`src/rtl/fp_result_packer.sv`:
```
// fp_result_packer
// Takes multiplier results in the internal format (SP-biased exponent,
// 23-bit mantissa, upstream flags), packs them into an IEEE single or half
// word, and buffers them in a small FIFO towards the consumer.
//
// Datapath: accept -> pack stage register -> FIFO (FIFO_DEPTH entries).
// in_ready counts the pack stage as occupied space, so an accepted result
// always finds a FIFO slot on the following edge and nothing is dropped.
//
// Build option: define FP_PACK_STICKY_FLAGS_EN to build the sticky flag
// accumulator (sticky_flags / flags_clr). Without it sticky_flags is tied
// to zero and flags_clr is ignored.

module fp_result_packer #(
    parameter int FIFO_DEPTH = 2
) (
    input  logic        clk,
    input  logic        rst,
    input  logic        in_valid,
    output logic        in_ready,
    input  logic        mode_fp,
    input  logic        round_mode,
    input  logic        in_sign,
    input  logic [7:0]  in_exp,
    input  logic [22:0] in_mant,
    input  logic        in_overflow,
    input  logic        in_underflow,
    input  logic        in_inexact,
    output logic        out_valid,
    input  logic        out_ready,
    output logic [31:0] out_data,
    output logic [2:0]  out_flags,
    input  logic        flags_clr,
    output logic [2:0]  sticky_flags
);

    localparam int AW = (FIFO_DEPTH > 1) ? $clog2(FIFO_DEPTH) : 1;
    localparam int CW = AW + 1;

    // half-precision bias difference: 127 - 15
    localparam logic [8:0] HP_BIAS_ADJ = 9'd112;

    logic        accept;
    logic        pop;

    // single-precision packing results
    logic [31:0] sp_data;
    logic [2:0]  sp_flags;

    // half-precision intermediate values
    logic [8:0]  hp_e_raw;
    logic [9:0]  hp_m;
    logic        hp_guard;
    logic        hp_sticky;
    logic        hp_round_up;
    logic [10:0] hp_m_inc;
    logic [8:0]  hp_e_fin;
    logic [9:0]  hp_m_fin;
    logic        hp_inexact;
    logic [31:0] hp_data;
    logic [2:0]  hp_flags;

    logic [31:0] pack_data_next;
    logic [2:0]  pack_flags_next;

    // pack stage
    logic        pack_valid;
    logic [31:0] pack_data;
    logic [2:0]  pack_flags;

    // output FIFO, entries hold {flags, data}
    logic [34:0]   fifo_mem [FIFO_DEPTH];
    logic [AW-1:0] wr_ptr;
    logic [AW-1:0] rd_ptr;
    logic [CW-1:0] fifo_count;
    logic [CW:0]   occupancy;
    logic [34:0]   head_entry;

    // Single precision: specials collapse to signed infinity or signed zero
    always_comb begin
        sp_data  = '0;
        sp_flags = {in_overflow, in_underflow, in_inexact};
        if (in_overflow || (in_exp == 8'hFF)) begin
            sp_data = {in_sign, 8'hFF, 23'h0};
        end else if (in_underflow || (in_exp == 8'h00)) begin
            sp_data = {in_sign, 31'h0};
        end else begin
            sp_data = {in_sign, in_exp, in_mant};
        end
    end

    // Half precision: rebias, round to 10 mantissa bits, handle carry-out
    always_comb begin
        hp_e_raw    = {1'b0, in_exp} - HP_BIAS_ADJ;
        hp_m        = in_mant[22:13];
        hp_guard    = in_mant[12];
        hp_sticky   = |in_mant[11:0];
        hp_round_up = ~round_mode & hp_guard & (hp_sticky | hp_m[0]);
        hp_m_inc    = {1'b0, hp_m} + 11'd1;
        hp_e_fin    = hp_e_raw;
        hp_m_fin    = hp_m;
        if (hp_round_up) begin
            if (hp_m_inc[10]) begin
                // mantissa wrapped to zero, bump the exponent instead
                hp_m_fin = '0;
                hp_e_fin = hp_e_raw + 9'd1;
            end else begin
                hp_m_fin = hp_m_inc[9:0];
            end
        end
        hp_inexact = in_inexact | (|in_mant[12:0]);
    end

    // Half precision: select special/normal encoding and flags
    always_comb begin
        hp_data  = '0;
        hp_flags = '0;
        if (in_overflow) begin
            hp_data  = {16'h0, in_sign, 5'h1F, 10'h0};
            hp_flags = 3'b101;
        end else if (in_underflow || (in_exp <= 8'd112)) begin
            // too small for a half normal: flush to signed zero
            hp_data  = {16'h0, in_sign, 15'h0};
            hp_flags = {1'b0, 1'b1, in_inexact | (|in_mant)};
        end else if (hp_e_fin >= 9'd31) begin
            hp_data  = {16'h0, in_sign, 5'h1F, 10'h0};
            hp_flags = 3'b101;
        end else begin
            hp_data  = {16'h0, in_sign, hp_e_fin[4:0], hp_m_fin};
            hp_flags = {1'b0, 1'b0, hp_inexact};
        end
    end

    // Format select for the word entering the pack stage
    always_comb begin
        pack_data_next  = hp_data;
        pack_flags_next = hp_flags;
        if (mode_fp) begin
            pack_data_next  = sp_data;
            pack_flags_next = sp_flags;
        end
    end

    // Handshakes and free-space accounting (pack stage counts as occupied)
    always_comb begin
        occupancy  = {1'b0, fifo_count} + {{CW{1'b0}}, pack_valid};
        in_ready   = occupancy < (CW + 1)'(FIFO_DEPTH);
        accept     = in_valid & in_ready;
        out_valid  = fifo_count != '0;
        pop        = out_valid & out_ready;
        head_entry = fifo_mem[rd_ptr];
        out_data   = out_valid ? head_entry[31:0] : 32'h0;
        out_flags  = out_valid ? head_entry[34:32] : 3'b000;
    end

    // Pack stage register
    always_ff @(posedge clk) begin
        if (rst) begin
            pack_valid <= 1'b0;
            pack_data  <= '0;
            pack_flags <= '0;
        end else begin
            pack_valid <= accept;
            if (accept) begin
                pack_data  <= pack_data_next;
                pack_flags <= pack_flags_next;
            end
        end
    end

    // FIFO storage; contents are don't-care until counted valid
    always_ff @(posedge clk) begin
        if (pack_valid) begin
            fifo_mem[wr_ptr] <= {pack_flags, pack_data};
        end
    end

    // FIFO pointers and count; power-of-two depth gives natural wrap
    always_ff @(posedge clk) begin
        if (rst) begin
            wr_ptr     <= '0;
            rd_ptr     <= '0;
            fifo_count <= '0;
        end else begin
            if (pack_valid) begin
                wr_ptr <= wr_ptr + AW'(1);
            end
            if (pop) begin
                rd_ptr <= rd_ptr + AW'(1);
            end
            if (pack_valid && !pop) begin
                fifo_count <= fifo_count + CW'(1);
            end else if (!pack_valid && pop) begin
                fifo_count <= fifo_count - CW'(1);
            end
        end
    end

`ifdef FP_PACK_STICKY_FLAGS_EN
    logic [2:0] sticky_q;

    // Sticky accumulator; a pop in the clear cycle still lands its flags
    always_ff @(posedge clk) begin
        if (rst) begin
            sticky_q <= '0;
        end else if (pop) begin
            sticky_q <= (flags_clr ? 3'b000 : sticky_q) | head_entry[34:32];
        end else if (flags_clr) begin
            sticky_q <= '0;
        end
    end

    assign sticky_flags = sticky_q;
`else
    logic unused_flags_clr;

    assign unused_flags_clr = flags_clr;
    assign sticky_flags     = 3'b000;
`endif

endmodule

```
`config.mk`:
```
export PLATFORM = asap7
export DESIGN_NAME = fp_result_packer
export DESIGN_NICKNAME = d
export VERILOG_FILES = /design/src/rtl/fp_result_packer.sv
export SDC_FILE = /design/constraint.sdc
export NUM_CORES = 1
export LEC_CHECK = 0
export BUFFER_PORTS_ARGS = -buffer_cell BUFx2_ASAP7_75t_R
export CAP_MARGIN = 15
export CORE_MARGIN = 1
export CORE_UTILIZATION = 50
export CORNER = BC
export DETAILED_ROUTE_END_ITERATION = 6
export PLACE_DENSITY = 0.74
export SKIP_CTS_REPAIR_TIMING = 1
export SYNTH_ARGS = -nofsm -noshare
export SYNTH_HDL_FRONTEND = slang
export SYNTH_SLANG_ARGS = --single-unit
```
`constraint.sdc`:
```
# times in ps, capacitances in fF
create_clock -name clk -period 290 [get_ports clk]
set_input_delay 14.5 -clock clk [delete_from_list [all_inputs] [get_ports clk]]
set_output_delay 14.5 -clock clk [all_outputs]
set_load 2 [all_outputs]
```
==> out/summary.json, run 1 <==
{
  "cp.required_ps": 276,
  "netlist_top_cells_area": "DFFHQNx1_ASAP7_75t_R 39%, NAND2x1_ASAP7_75t_R 10%, OA21x2_ASAP7_75t_R 8.1%",
  "cts_htree_levels": 3,
  "global_route.overflow_total": 0,
  "min_period_ps": 263,
  "yosys_register_bits": 111,
  "critical_path_peak_fanout": 38,
  "drt-initial-drc-count": 150,
  "fp.dieW_um": 14.9,
  "timing.final.max_slew_violations": 0,
  "data_arrival_time_of_the_worst_path_ps": 249,
  "clock_tree_from_tritoncts": "built",
  "clock-skew-final_ps": 5.18,
  "viasPerCell": 7.15,
  "outcome": "complete, no violations",
  "finalNonFillerCells": 828,
  "ir_drop_mv": 4.64,
  "final_nets": 772,
  "critical_path.endpoint_type": "output pin",
  "top_library_cells_by_usage_in_the_layout_fill_and_taps_aside": "111 x BUFx2_ASAP7_75t_R, 110 x DFFHQNx1_ASAP7_75t_R, 98 x NAND2x1_ASAP7_75t_R",
  "cts-buffers-inserted": 9,
  "multi_input_area_um2": 44.0,
  "setup_repair_after_global_routing_missed_its_margin": "false",
  "first_global_vias": 5293,
  "numClockSinks": 111,
  "critPathKind": "flop to output pin",
  "hpwlAfterDp_mm": 1.17,
  "max_slew.worst_pin.slew_ps": 171,
  "maxCapViolCount": 0,
  "totalPowerFinal_mw": 1.61,
  "detail_route.wl_per_cell_um": 1.95,
  "maxSlewHeadroom_pct": 46.7,
  "clock_tree.buffer_depth": 2,
  "cellPowerDensity_nw_per_um2": 17200,
  "register_area_um2": 32.4,
  "synthesis.area_um2": 82.8,
  "timing_hold_violations_final": 0,
  "io-pin-count": 82,
  "postRouteAntennaNets": 0,
  "gpl.final_weighted_congestion": 0.545,
  "finalCritPeriodShare_pct": 90.7,
  "placement.io_buffers": 77,
  "routed_wirelength_mm": 1.61,
  "final_layout_size_suffix_gt1_share_pct": 40.2,
  "worstSkewPairLatency_ps": 52,
  "grt_use_m4_pct": 2.13,
  "synth_cell_type_count": 37,
  "maximum_achievable_frequency_mhz": 3800,
  "dp_cells": 779,
  "synth_sequential_area_ratio_pct": 39.1,
  "num_rows": 47,
  "postSynth.topFlopCell": "DFFHQNx1_ASAP7_75t_R",
  "global_route.usage.m2_pct": 20.7,
  "fp.coreArea_um2": 162,
  "post-synth-top-area-fraction_pct": 39.1,
  "avgSynthCellArea_um2": 0.129,
  "num_antenna_cells": 0,
  "setup_violating_endpoint_count_in_the_final_report": 0,
  "yosysWarningCount": 1,
  "first_pass_iters": 4,
  "m3_usage_pct": 16.8,
  "synthDominantAreaCellType": "DFFHQNx1_ASAP7_75t_R",
  "die_h_um": 14.9,
  "maximum_number_of_pins_on_one_net_before_global_route_repair": 39,
  "layout.filler_cells": 863,
  "drt_drc_violations_left": 0,
  "floorplan.initialDensity_pct": 51.0,
  "grt.busiest_layer": "M2",
  "p_leak_nw": 58.0,
  "hold_class": "primary input to flop",
  "leading_cell_type_in_the_layout_fill_and_taps_excluded": "BUFx2_ASAP7_75t_R",
  "global_route_wire_length_before_repair_mm": 2.53,
  "post_synth_inst_count": 644,
  "dr_total_vias": 5919,
  "clkSlewWorstSetupHoldPaths_ps": 24,
  "final.setup.tns_ps": 0,
  "floorplan.die_area_um2": 221,
  "flow.area_growth_from_synthesis_pct": 12.9,
  "setup.worst_path.start_class": "flop",
  "ys_async_sr_fraction_pct": 0,
  "clock_tree_root": "BUFx4_ASAP7_75t_R",
  "grtUsageTotal_pct": 8.68
}
==> metal layers <==
layer / wire length, um / vias to the layer above
M7: 0 / -
M6: 0 / 0
M5: 40 / 0
M4: 129 / 44
M3: 775 / 300
M2: 666 / 3190
M1: - / 2385
==> path summary, 6_finish.rpt <==
path	slack [ps]	cells after the start	end	from
max reg2reg	52	7	pack_flags[2]$_SDFFE_PP0P_	pack_valid$_SDFF_PP0_
min	1	4	pack_data[11]$_SDFFE_PP0P_	in_mant[11]
max	27	3	out_flags[0]	fifo_count[0]$_SDFFE_PP0P_
min reg2reg	38	1	fifo_mem[0][13]$_DFFE_PP_	fifo_mem[0][13]$_DFFE_PP_
==> critical path: stages (launching register included) <==
cell	delay (ps)
DFFHQNx1_ASAP7_75t_R	53
NAND2x1_ASAP7_75t_R	63
OA211x2_ASAP7_75t_R	58
BUFx2_ASAP7_75t_R	17
==> power by group <==
part	leakage, nW	switching, mW	internal (mW)
logic	38.8	0.182	0.209
clock network	1.89	0.201	0.177
registers	17.3	0.0708	0.770
==> cell usage after synthesis, types with 2 or more instances <==
cell	n
OR5x1_ASAP7_75t_R	2
AND4x2_ASAP7_75t_R	5
AOI21x1_ASAP7_75t_R	37
NOR2x1_ASAP7_75t_R	14
AND3x1_ASAP7_75t_R	53
XOR2x2_ASAP7_75t_R	6
OAI21x1_ASAP7_75t_R	2
AO221x1_ASAP7_75t_R	10
DFFHQNx1_ASAP7_75t_R	111
AND3x2_ASAP7_75t_R	2
INVx1_ASAP7_75t_R	62
AO21x1_ASAP7_75t_R	21
AND5x1_ASAP7_75t_R	2
XNOR2x2_ASAP7_75t_R	7
BUFx6f_ASAP7_75t_R	4
OA211x2_ASAP7_75t_R	53
AND2x2_ASAP7_75t_R	5
AND2x4_ASAP7_75t_R	2
AO22x2_ASAP7_75t_R	2
NAND2x1_ASAP7_75t_R	98
NOR3x1_ASAP7_75t_R	2
OR4x1_ASAP7_75t_R	8
OA21x2_ASAP7_75t_R	66
BUFx3_ASAP7_75t_R	2
OA31x2_ASAP7_75t_R	2
AND4x1_ASAP7_75t_R	4
BUFx2_ASAP7_75t_R	41
OR3x1_ASAP7_75t_R	9
OR2x2_ASAP7_75t_R	4
==> cell type report <==
class	instances	area share [%]
repair buffers	120	9.75
well taps	94	2.93
flip-flops and latches	111	34.7
tie cells	3	0.140
clock buffers	12	1.95
clock inverters	3	0.593
inverters	62	2.90
multi-input cells	423	47.1
==> cell families after synthesis <==
logic type / Yosys count / synth area share, %
AO/OA/AOI/OAI: 196 / 26.6
XOR/XNOR: 13 / 2.52
AND/OR/NAND/NOR: 214 / 23.9
other: 1 / 0.0528
buffers and inverters: 109 / 7.80
flip-flops: 111 / 39.1
==> sequential cells by signal (all words and copies together), names as in the netlist, named ones only <==
signal,flops
pack_data,32
wr_ptr,1
rd_ptr,1
pack_valid,1
pack_flags,3
fifo_mem,70
fifo_count,2
==> through the flow <==
step / cell area (um2) / hold slack (ps) / util (%) / setup slack (ps)
after floorplan: 82.9 / 15.4 / - / 88.6
final: 93.4 / 1.31 / 57.5 / 27.0
after global placement: 88.6 / 33.2 / 54.5 / 66.9
after global routing: 93.4 / 0.741 / 57.5 / 15.6
after CTS: 91.0 / -23.3 / 56.0 / 28.8
after detailed placement: 88.6 / 33.1 / 54.5 / 65.5
Note: power is estimated with default switching activity, not from simulation.
==> run 2: changes to the inputs <==
--- a/constraint.sdc
+++ b/constraint.sdc
@@ -4,2 +4,2 @@
 set_output_delay 14.5 -clock clk [all_outputs]
-set_load 2 [all_outputs]
+set_load 1 [all_outputs]
==> out/summary.json, run 2 (same netlist as run 1, synthesis figures left out) <==
{
  "min_period": {"value": 256, "unit": "ps", "change": "-7.44 ps"},
  "leading_cell_type_in_the_layout_fill_and_taps_excluded": "DFFHQNx1_ASAP7_75t_R",
  "floorplan.initialDensity": {"value": 51.0, "unit": "%", "change": "unchanged"},
  "crit-reg2reg-capture": "pack_data[7]$_SDFFE_PP0P_",
  "layout.filler_cells": {"value": 827, "change": "-4.2%"},
  "finalCritPeriodShare": {"value": 88.1, "unit": "%", "change": "-2.6 points"},
  "drt-initial-drc-count": {"value": 121, "change": "-19%"},
  "maximum_achievable_frequency": {"value": 3910, "unit": "MHz", "change": "+2.9%"},
  "global_route.overflow_total": {"value": 0, "change": "unchanged"},
  "setup.worst_path.start_class": "flop",
  "clock_tree_from_tritoncts": "built",
  "cts-buffers-inserted": {"value": 9, "change": "unchanged"},
  "outcome": "complete, no violations",
  "num_antenna_cells": {"value": 0, "change": "unchanged"},
  "maxCapViolCount": {"value": 0, "change": "unchanged"},
  "top_library_cells_by_usage_in_the_layout_fill_and_taps_aside": "110 x DFFHQNx1_ASAP7_75t_R, 109 x BUFx2_ASAP7_75t_R, 98 x NAND2x1_ASAP7_75t_R",
  "largest_reg_flops": {"value": 70, "change": "unchanged"},
  "num_rows": {"value": 47, "change": "unchanged"},
  "register_area": {"value": 32.4, "unit": "um2", "change": "unchanged"},
  "setup_repair_after_global_routing_missed_its_margin": "false",
  "hold_class": "primary input to flop",
  "p_leak": {"value": 57.8, "unit": "nW", "change": "-0.35%"},
  "postRouteAntennaNets": {"value": 0, "change": "unchanged"},
  "critPathKind": "flop to output pin",
  "cellPowerDensity": {"value": 17000, "unit": "nW/um2", "change": "-1.1%"},
  "hpwlAfterDp": {"value": 1.18, "unit": "mm", "change": "+0.81%"},
  "hold-worst-slack": {"value": 1.85, "unit": "ps", "change": "+0.532 ps"},
  "cp-endpoint": "out_flags[2]",
  "gpl.final_weighted_congestion": {"value": 0.548, "change": "+0.55%"},
  "largest_registers": "fifo_mem: 70 flops, pack_data: 32 flops, pack_flags: 3 flops",
  "reg2reg_path_depth": {"value": 7, "change": "unchanged"},
  "final_layout_size_suffix_gt1_share": {"value": 40.1, "unit": "%", "change": "-0.082 points"},
  "clock_tree.buffer_depth": {"value": 2, "change": "unchanged"},
  "fp.coreArea": {"value": 162, "unit": "um2", "change": "unchanged"},
  "clkSlewWorstSetupHoldPaths": {"value": 24, "unit": "ps", "change": "about the same"},
  "fp.dieW": {"value": 14.9, "unit": "um", "change": "unchanged"},
  "timing_hold_violations_final": {"value": 0, "change": "unchanged"},
  "reg2reg_from": "pack_valid$_SDFF_PP0_",
  "grtUsageTotal": {"value": 8.75, "unit": "%", "change": "+0.069 points"},
  "maximum_number_of_pins_on_one_net_before_global_route_repair": {"value": 47, "change": "+21%"},
  "critical_path_peak_fanout": {"value": 38, "change": "unchanged"},
  "setup_violating_endpoint_count_in_the_final_report": {"value": 0, "change": "unchanged"},
  "clock-skew-final": {"value": 4.89, "unit": "ps", "change": "-0.287 ps"},
  "data_arrival_time_of_the_worst_path": {"value": 241, "unit": "ps", "change": "-7 ps"},
  "die_h": {"value": 14.9, "unit": "um", "change": "unchanged"},
  "setup.reg_to_reg.worst_slack": {"value": 62, "unit": "ps", "change": "+10 ps"},
  "timing.critical_path.from": "fifo_count[0]$_SDFFE_PP0P_",
  "timing.final.max_slew_violations": {"value": 0, "change": "unchanged"},
  "drt_drc_violations_left": {"value": 0, "change": "unchanged"},
  "floorplan.die_area": {"value": 221, "unit": "um2", "change": "unchanged"},
  "critical_path.endpoint_type": "output pin",
  "multi_input_area": {"value": 44.0, "unit": "um2", "change": "unchanged"},
  "clock_tree_root": "BUFx4_ASAP7_75t_R",
  "first_global_vias": {"value": 5308, "change": "+0.28%"},
  "viasPerCell": {"value": 7.26, "change": "+1.5%"},
  "registers.top_by_ff_count": "fifo_mem",
  "maxSlewHeadroom": {"value": 48.2, "unit": "%", "change": "+1.5 points"},
  "numClockSinks": {"value": 111, "change": "unchanged"},
  "cts_htree_levels": {"value": 3, "change": "unchanged"},
  "worstSkewPairLatency": {"value": 52, "unit": "ps", "change": "about the same"},
  "ir_drop": {"value": 5.10, "unit": "mV", "change": "+10%"},
  "placement.io_buffers": {"value": 77, "change": "unchanged"},
  "detail_route.wl_per_cell": {"value": 1.96, "unit": "um", "change": "+0.87%"},
  "final.setup.tns": {"value": 0, "unit": "ps", "change": "unchanged"},
  "global_route_wire_length_before_repair": {"value": 2.57, "unit": "mm", "change": "+1.4%"},
  "max_slew.worst_pin.slew": {"value": 166, "unit": "ps", "change": "-4.72 ps"},
  "final_nets": {"value": 770, "change": "-0.26%"},
  "routed_wirelength": {"value": 1.62, "unit": "mm", "change": "+0.74%"},
  "dr_total_vias": {"value": 6003, "change": "+1.4%"},
  "io-pin-count": {"value": 82, "change": "unchanged"},
  "cp.required": {"value": 276, "unit": "ps", "change": "about the same"},
  "first_pass_iters": {"value": 3, "change": "-1"},
  "flow.area_growth_from_synthesis": {"value": 12.9, "unit": "%", "change": "unchanged"}
}
run 2: cell types whose count changed in the layout (fill, tap and decap cells not counted):
cell,previous run,this run
BUFx12_ASAP7_75t_R,2,1
INVx6_ASAP7_75t_R,2,1
INVx3_ASAP7_75t_R,0,1
INVx5_ASAP7_75t_R,0,1
CKINVDCx5p33_ASAP7_75t_R,1,2
BUFx2_ASAP7_75t_R,111,109
run 2: through the flow:
step                      cells  worst slack, ps  util, %  power [mW]  cell area [um2]
after floorplan             646             90.7        -        1.18             82.9
after global placement      779             67.8     54.5        1.23             88.6
after detailed placement    779             64.6     54.5        1.24             88.6
after CTS                   795             31.7     56.1        1.59             91.1
after global routing        827             24.1     57.5        1.64             93.4
final                       827             34.4     57.5        1.59             93.4
run 2: critical path, cell delays in order, from the launching register on:
cell,delay [ps]
DFFHQNx1_ASAP7_75t_R,52
NAND2x1_ASAP7_75t_R,61
OA211x2_ASAP7_75t_R,57
BUFx2_ASAP7_75t_R,16
run 2: how the worst min path moves through the flow:
stage | from | to | cells past startpoint
floorplan | in_valid | pack_valid$_SDFF_PP0_ | 1
detailed placement | in_valid | pack_valid$_SDFF_PP0_ | 2
finish | rst | pack_flags[2]$_SDFFE_PP0P_ | 3
CTS | in_valid | pack_valid$_SDFF_PP0_ | 2
global route | rst | pack_flags[1]$_SDFFE_PP0P_ | 3
global placement | in_valid | pack_valid$_SDFF_PP0_ | 2
run 2: area by class of cell:
cell class                 instances  area share (%)
clock buffer                      11            1.70
inverter                          62            2.90
multi-input combinational        423            47.1
timing repair buffer             118            9.60
tie                                3           0.140
tap                               94            2.93
sequential                       111            34.7
clock inverter                     5           0.999
run 2: layer usage:
metal	wire (um)	vias up	global-route usage [%]	part of all wire, %
M4	142	45	2.36	8.7
M6	0	0	0	0
M2	662	3230	20.9	41
M1	-	2382	-	-
M5	32	0	2.29	2.0
M7	0	-	0	0
M3	786	346	17.0	48
run 2: report_power, final:
part,leakage (nW),internal [mW],switching (mW)
registers,17.3,0.770,0.0693
clock network,1.79,0.159,0.207
logic,38.7,0.208,0.178
total,57.8,1.14,0.455
==> run 3: changes to the inputs <==
- CORE_UTILIZATION: 50 -> 63
- PLACE_DENSITY: 0.74 -> 0.94
==> out/summary.json, run 3 (same netlist as run 1, synthesis figures left out) <==
{
  "outcome": "complete, no violations",
  "number_of_stages_on_the_worst_hold_path": {"value": 4, "change": "+1"},
  "largest_reg_flops": {"value": 70, "change": "unchanged"},
  "m2_length": {"value": 550, "unit": "um", "change": "-17%"},
  "clock_tree_from_tritoncts": "built",
  "first_pass_iters": {"value": 4, "change": "+1"},
  "p_leak": {"value": 57.4, "unit": "nW", "change": "-0.74%"},
  "min_from": "in_valid",
  "maxSlewHeadroom": {"value": 42.9, "unit": "%", "change": "-5.3 points"},
  "largest_registers": "fifo_mem: 70 flops, pack_data: 32 flops, pack_flags: 3 flops",
  "data_arrival_time_of_the_worst_path": {"value": 240, "unit": "ps", "change": "about the same"},
  "fp.coreArea": {"value": 129, "unit": "um2", "change": "-20%"},
  "layout.filler_cells": {"value": 599, "change": "-28%"},
  "global_route_wire_length_before_repair": {"value": 2.55, "unit": "mm", "change": "-0.86%"},
  "path_delay_family": "simple AND/OR/NAND/NOR gates",
  "setup_violating_endpoint_count_in_the_final_report": {"value": 0, "change": "unchanged"},
  "whs_endpoint": "pack_valid$_SDFF_PP0_",
  "io-pin-count": {"value": 82, "change": "unchanged"},
  "num_rows": {"value": 42, "change": "-11%"},
  "hold-worst-slack": {"value": 2.11, "unit": "ps", "change": "+0.258 ps"},
  "critical_path_peak_fanout": {"value": 38, "change": "unchanged"},
  "maximum_number_of_pins_on_one_net_before_global_route_repair": {"value": 71, "change": "+51%"},
  "cp_slowest_stage_delay": {"value": 60, "unit": "ps", "change": "-2 ps"},
  "cellPowerDensity": {"value": 16700, "unit": "nW/um2", "change": "-1.9%"},
  "clkSlewWorstSetupHoldPaths": {"value": 23, "unit": "ps", "change": "about the same"},
  "drt_drc_violations_left": {"value": 0, "change": "unchanged"},
  "clock_tree_root": "BUFx4_ASAP7_75t_R",
  "final_layout_size_suffix_gt1_share": {"value": 40.4, "unit": "%", "change": "+0.24 points"},
  "registers.top_by_ff_count": "fifo_mem",
  "timing.final.max_slew_violations": {"value": 0, "change": "unchanged"},
  "setup.worst_path.start_class": "flop",
  "top_signal_layer_used": "M5",
  "viasPerCell": {"value": 7.25, "change": "about the same"},
  "crit-reg2reg-capture": "fifo_mem[1][3]$_DFFE_PP_",
  "final.setup.tns": {"value": 0, "unit": "ps", "change": "unchanged"},
  "global_route.overflow_total": {"value": 0, "change": "unchanged"},
  "post-route-cell-area": {"value": 92.5, "unit": "um2", "change": "-0.97%"},
  "setup_repair_after_global_routing_missed_its_margin": "false",
  "gpl.final_weighted_congestion": {"value": 0.578, "change": "+5.4%"},
  "worstSkewPairLatency": {"value": 50, "unit": "ps", "change": "-2 ps"},
  "drt-initial-drc-count": {"value": 185, "change": "+53%"},
  "critical_path.endpoint_type": "output pin",
  "finalCritPeriodShare": {"value": 87.6, "unit": "%", "change": "-0.49 points"},
  "maximum_achievable_frequency": {"value": 3930, "unit": "MHz", "change": "+0.56%"},
  "dr_total_vias": {"value": 5949, "change": "-0.90%"},
  "critPathKind": "flop to output pin",
  "postRouteAntennaNets": {"value": 0, "change": "unchanged"},
  "path_cells": "NAND2x1 -> OA211x2 -> BUFx2",
  "flow.area_growth_from_synthesis_pct": 11.8,
  "detail_route.wl_per_cell": {"value": 1.91, "unit": "um", "change": "-2.8%"},
  "timing.critical_path.buf_inv": {"value": 1, "change": "unchanged"},
  "min_period": {"value": 254, "unit": "ps", "change": "-1.43 ps"},
  "max_slew.worst_pin.slew": {"value": 183, "unit": "ps", "change": "+16.9 ps"},
  "grtUsageTotal": {"value": 10.8, "unit": "%", "change": "+2.0 points"},
  "final_nets": {"value": 773, "change": "+0.39%"},
  "die_h": {"value": 13.5, "unit": "um", "change": "-9.4%"},
  "reg2reg_path_depth": {"value": 5, "change": "-2"},
  "floorplan.initialDensity": {"value": 64.1, "unit": "%", "change": "+13 points"},
  "maxCapViolCount": {"value": 0, "change": "unchanged"},
  "num_antenna_cells": {"value": 0, "change": "unchanged"},
  "cts_htree_levels": {"value": 3, "change": "unchanged"},
  "floorplan.die_area": {"value": 181, "unit": "um2", "change": "-18%"},
  "placement.io_buffers": {"value": 77, "change": "unchanged"},
  "m3RoutedLength": {"value": 785, "unit": "um", "change": "-0.13%"},
  "routed_wirelength": {"value": 1.56, "unit": "mm", "change": "-3.6%"},
  "first_global_vias": {"value": 5508, "change": "+3.8%"},
  "totalPowerFinal": {"value": 1.55, "unit": "mW", "change": "-2.8%"},
  "numClockSinks": {"value": 111, "change": "unchanged"},
  "reg2reg_from": "wr_ptr$_SDFFE_PP0P_",
  "hold_class": "primary input to flop",
  "ir_drop": {"value": 6.01, "unit": "mV", "change": "+18%"},
  "m4WireLength": {"value": 189, "unit": "um", "change": "+33%"},
  "setup.reg_to_reg.worst_slack": {"value": 69, "unit": "ps", "change": "+8 ps"},
  "clock_tree.buffer_depth": {"value": 2, "change": "unchanged"},
  "leading_cell_type_in_the_layout_fill_and_taps_excluded": "BUFx2_ASAP7_75t_R",
  "timing_hold_violations_final": {"value": 0, "change": "unchanged"},
  "cp.required": {"value": 276, "unit": "ps", "change": "about the same"},
  "cts-buffers-inserted": {"value": 9, "change": "unchanged"},
  "placement.cell_area": {"value": 88.2, "unit": "um2", "change": "-0.40%"},
  "fp.dieW": {"value": 13.5, "unit": "um", "change": "-9.4%"},
  "top_library_cells_by_usage_in_the_layout_fill_and_taps_aside": "113 x BUFx2_ASAP7_75t_R, 110 x DFFHQNx1_ASAP7_75t_R, 98 x NAND2x1_ASAP7_75t_R",
  "clock-skew-final": {"value": 3.51, "unit": "ps", "change": "-1.38 ps"},
  "worst_path_max_delay_cell": "NAND2x1_ASAP7_75t_R",
  "hpwlAfterDp": {"value": 1.16, "unit": "mm", "change": "-1.8%"}
}
[run 3: power breakdown]
group	internal (mW)	switching (mW)	leakage, nW	total (mW)
sequential	0.770	0.0695	17.3	0.839
combinational	0.210	0.181	38.7	0.391
clock	0.127	0.190	1.36	0.318
total	1.11	0.441	57.4	1.55
[run 3: final cells by class]
class                           count  area (um2)  area share [%]
Multi-Input combinational cell    423        44.0            47.5
Sequential cell                   111        32.4            35.0
Timing Repair Buffer              121        9.13            9.86
Inverter                           62        2.71            2.93
Tap cell                           84        2.45            2.65
Clock buffer                       13        1.46            1.58
Clock inverter                      3       0.292           0.315
Tie cell                            3       0.131           0.142
[run 3: stage by stage]
step | instances | util, % | worst slack [ps]
after floorplan | 646 | - | 90.7
after global placement | 769 | 68.3 | 84.1
after detailed placement | 769 | 68.3 | 81.0
after CTS | 785 | 69.6 | 37.6
after global routing | 820 | 71.6 | 25.1
final | 820 | 71.6 | 35.9
[run 3: worst max-delay path by stage]
stage / start / endpoint / slack [ps] / cells after the start
final: fifo_count[0]$_SDFFE_PP0P_ / out_data[27] / 36 / 3
after global routing: fifo_count[0]$_SDFFE_PP0P_ / out_data[27] / 25 / 3
after CTS: fifo_count[0]$_SDFFE_PP0P_ / out_data[13] / 38 / 3
after detailed placement: in_mant[17] / pack_data[11]$_SDFFE_PP0P_ / 81 / 7
after global placement: in_mant[17] / pack_flags[0]$_SDFFE_PP0P_ / 84 / 7
after floorplan: pack_valid$_SDFF_PP0_ / pack_data[9]$_SDFFE_PP0P_ / 91 / 7
[run 3: per-layer routing]
| metal | track usage [%] | vias up |
|---|---|---|
| M1 | - | 2388 |
| M2 | 24.4 | 3108 |
| M3 | 22.2 | 403 |
| M4 | 2.91 | 50 |
| M5 | 2.69 | 0 |
| M6 | 0 | 0 |
| M7 | 0 | - |
[run 3: worst min-delay path, cell delays in order]
cell                delay [ps]
BUFx2_ASAP7_75t_R           10
BUFx2_ASAP7_75t_R           15
BUFx2_ASAP7_75t_R           14
AND3x1_ASAP7_75t_R          12
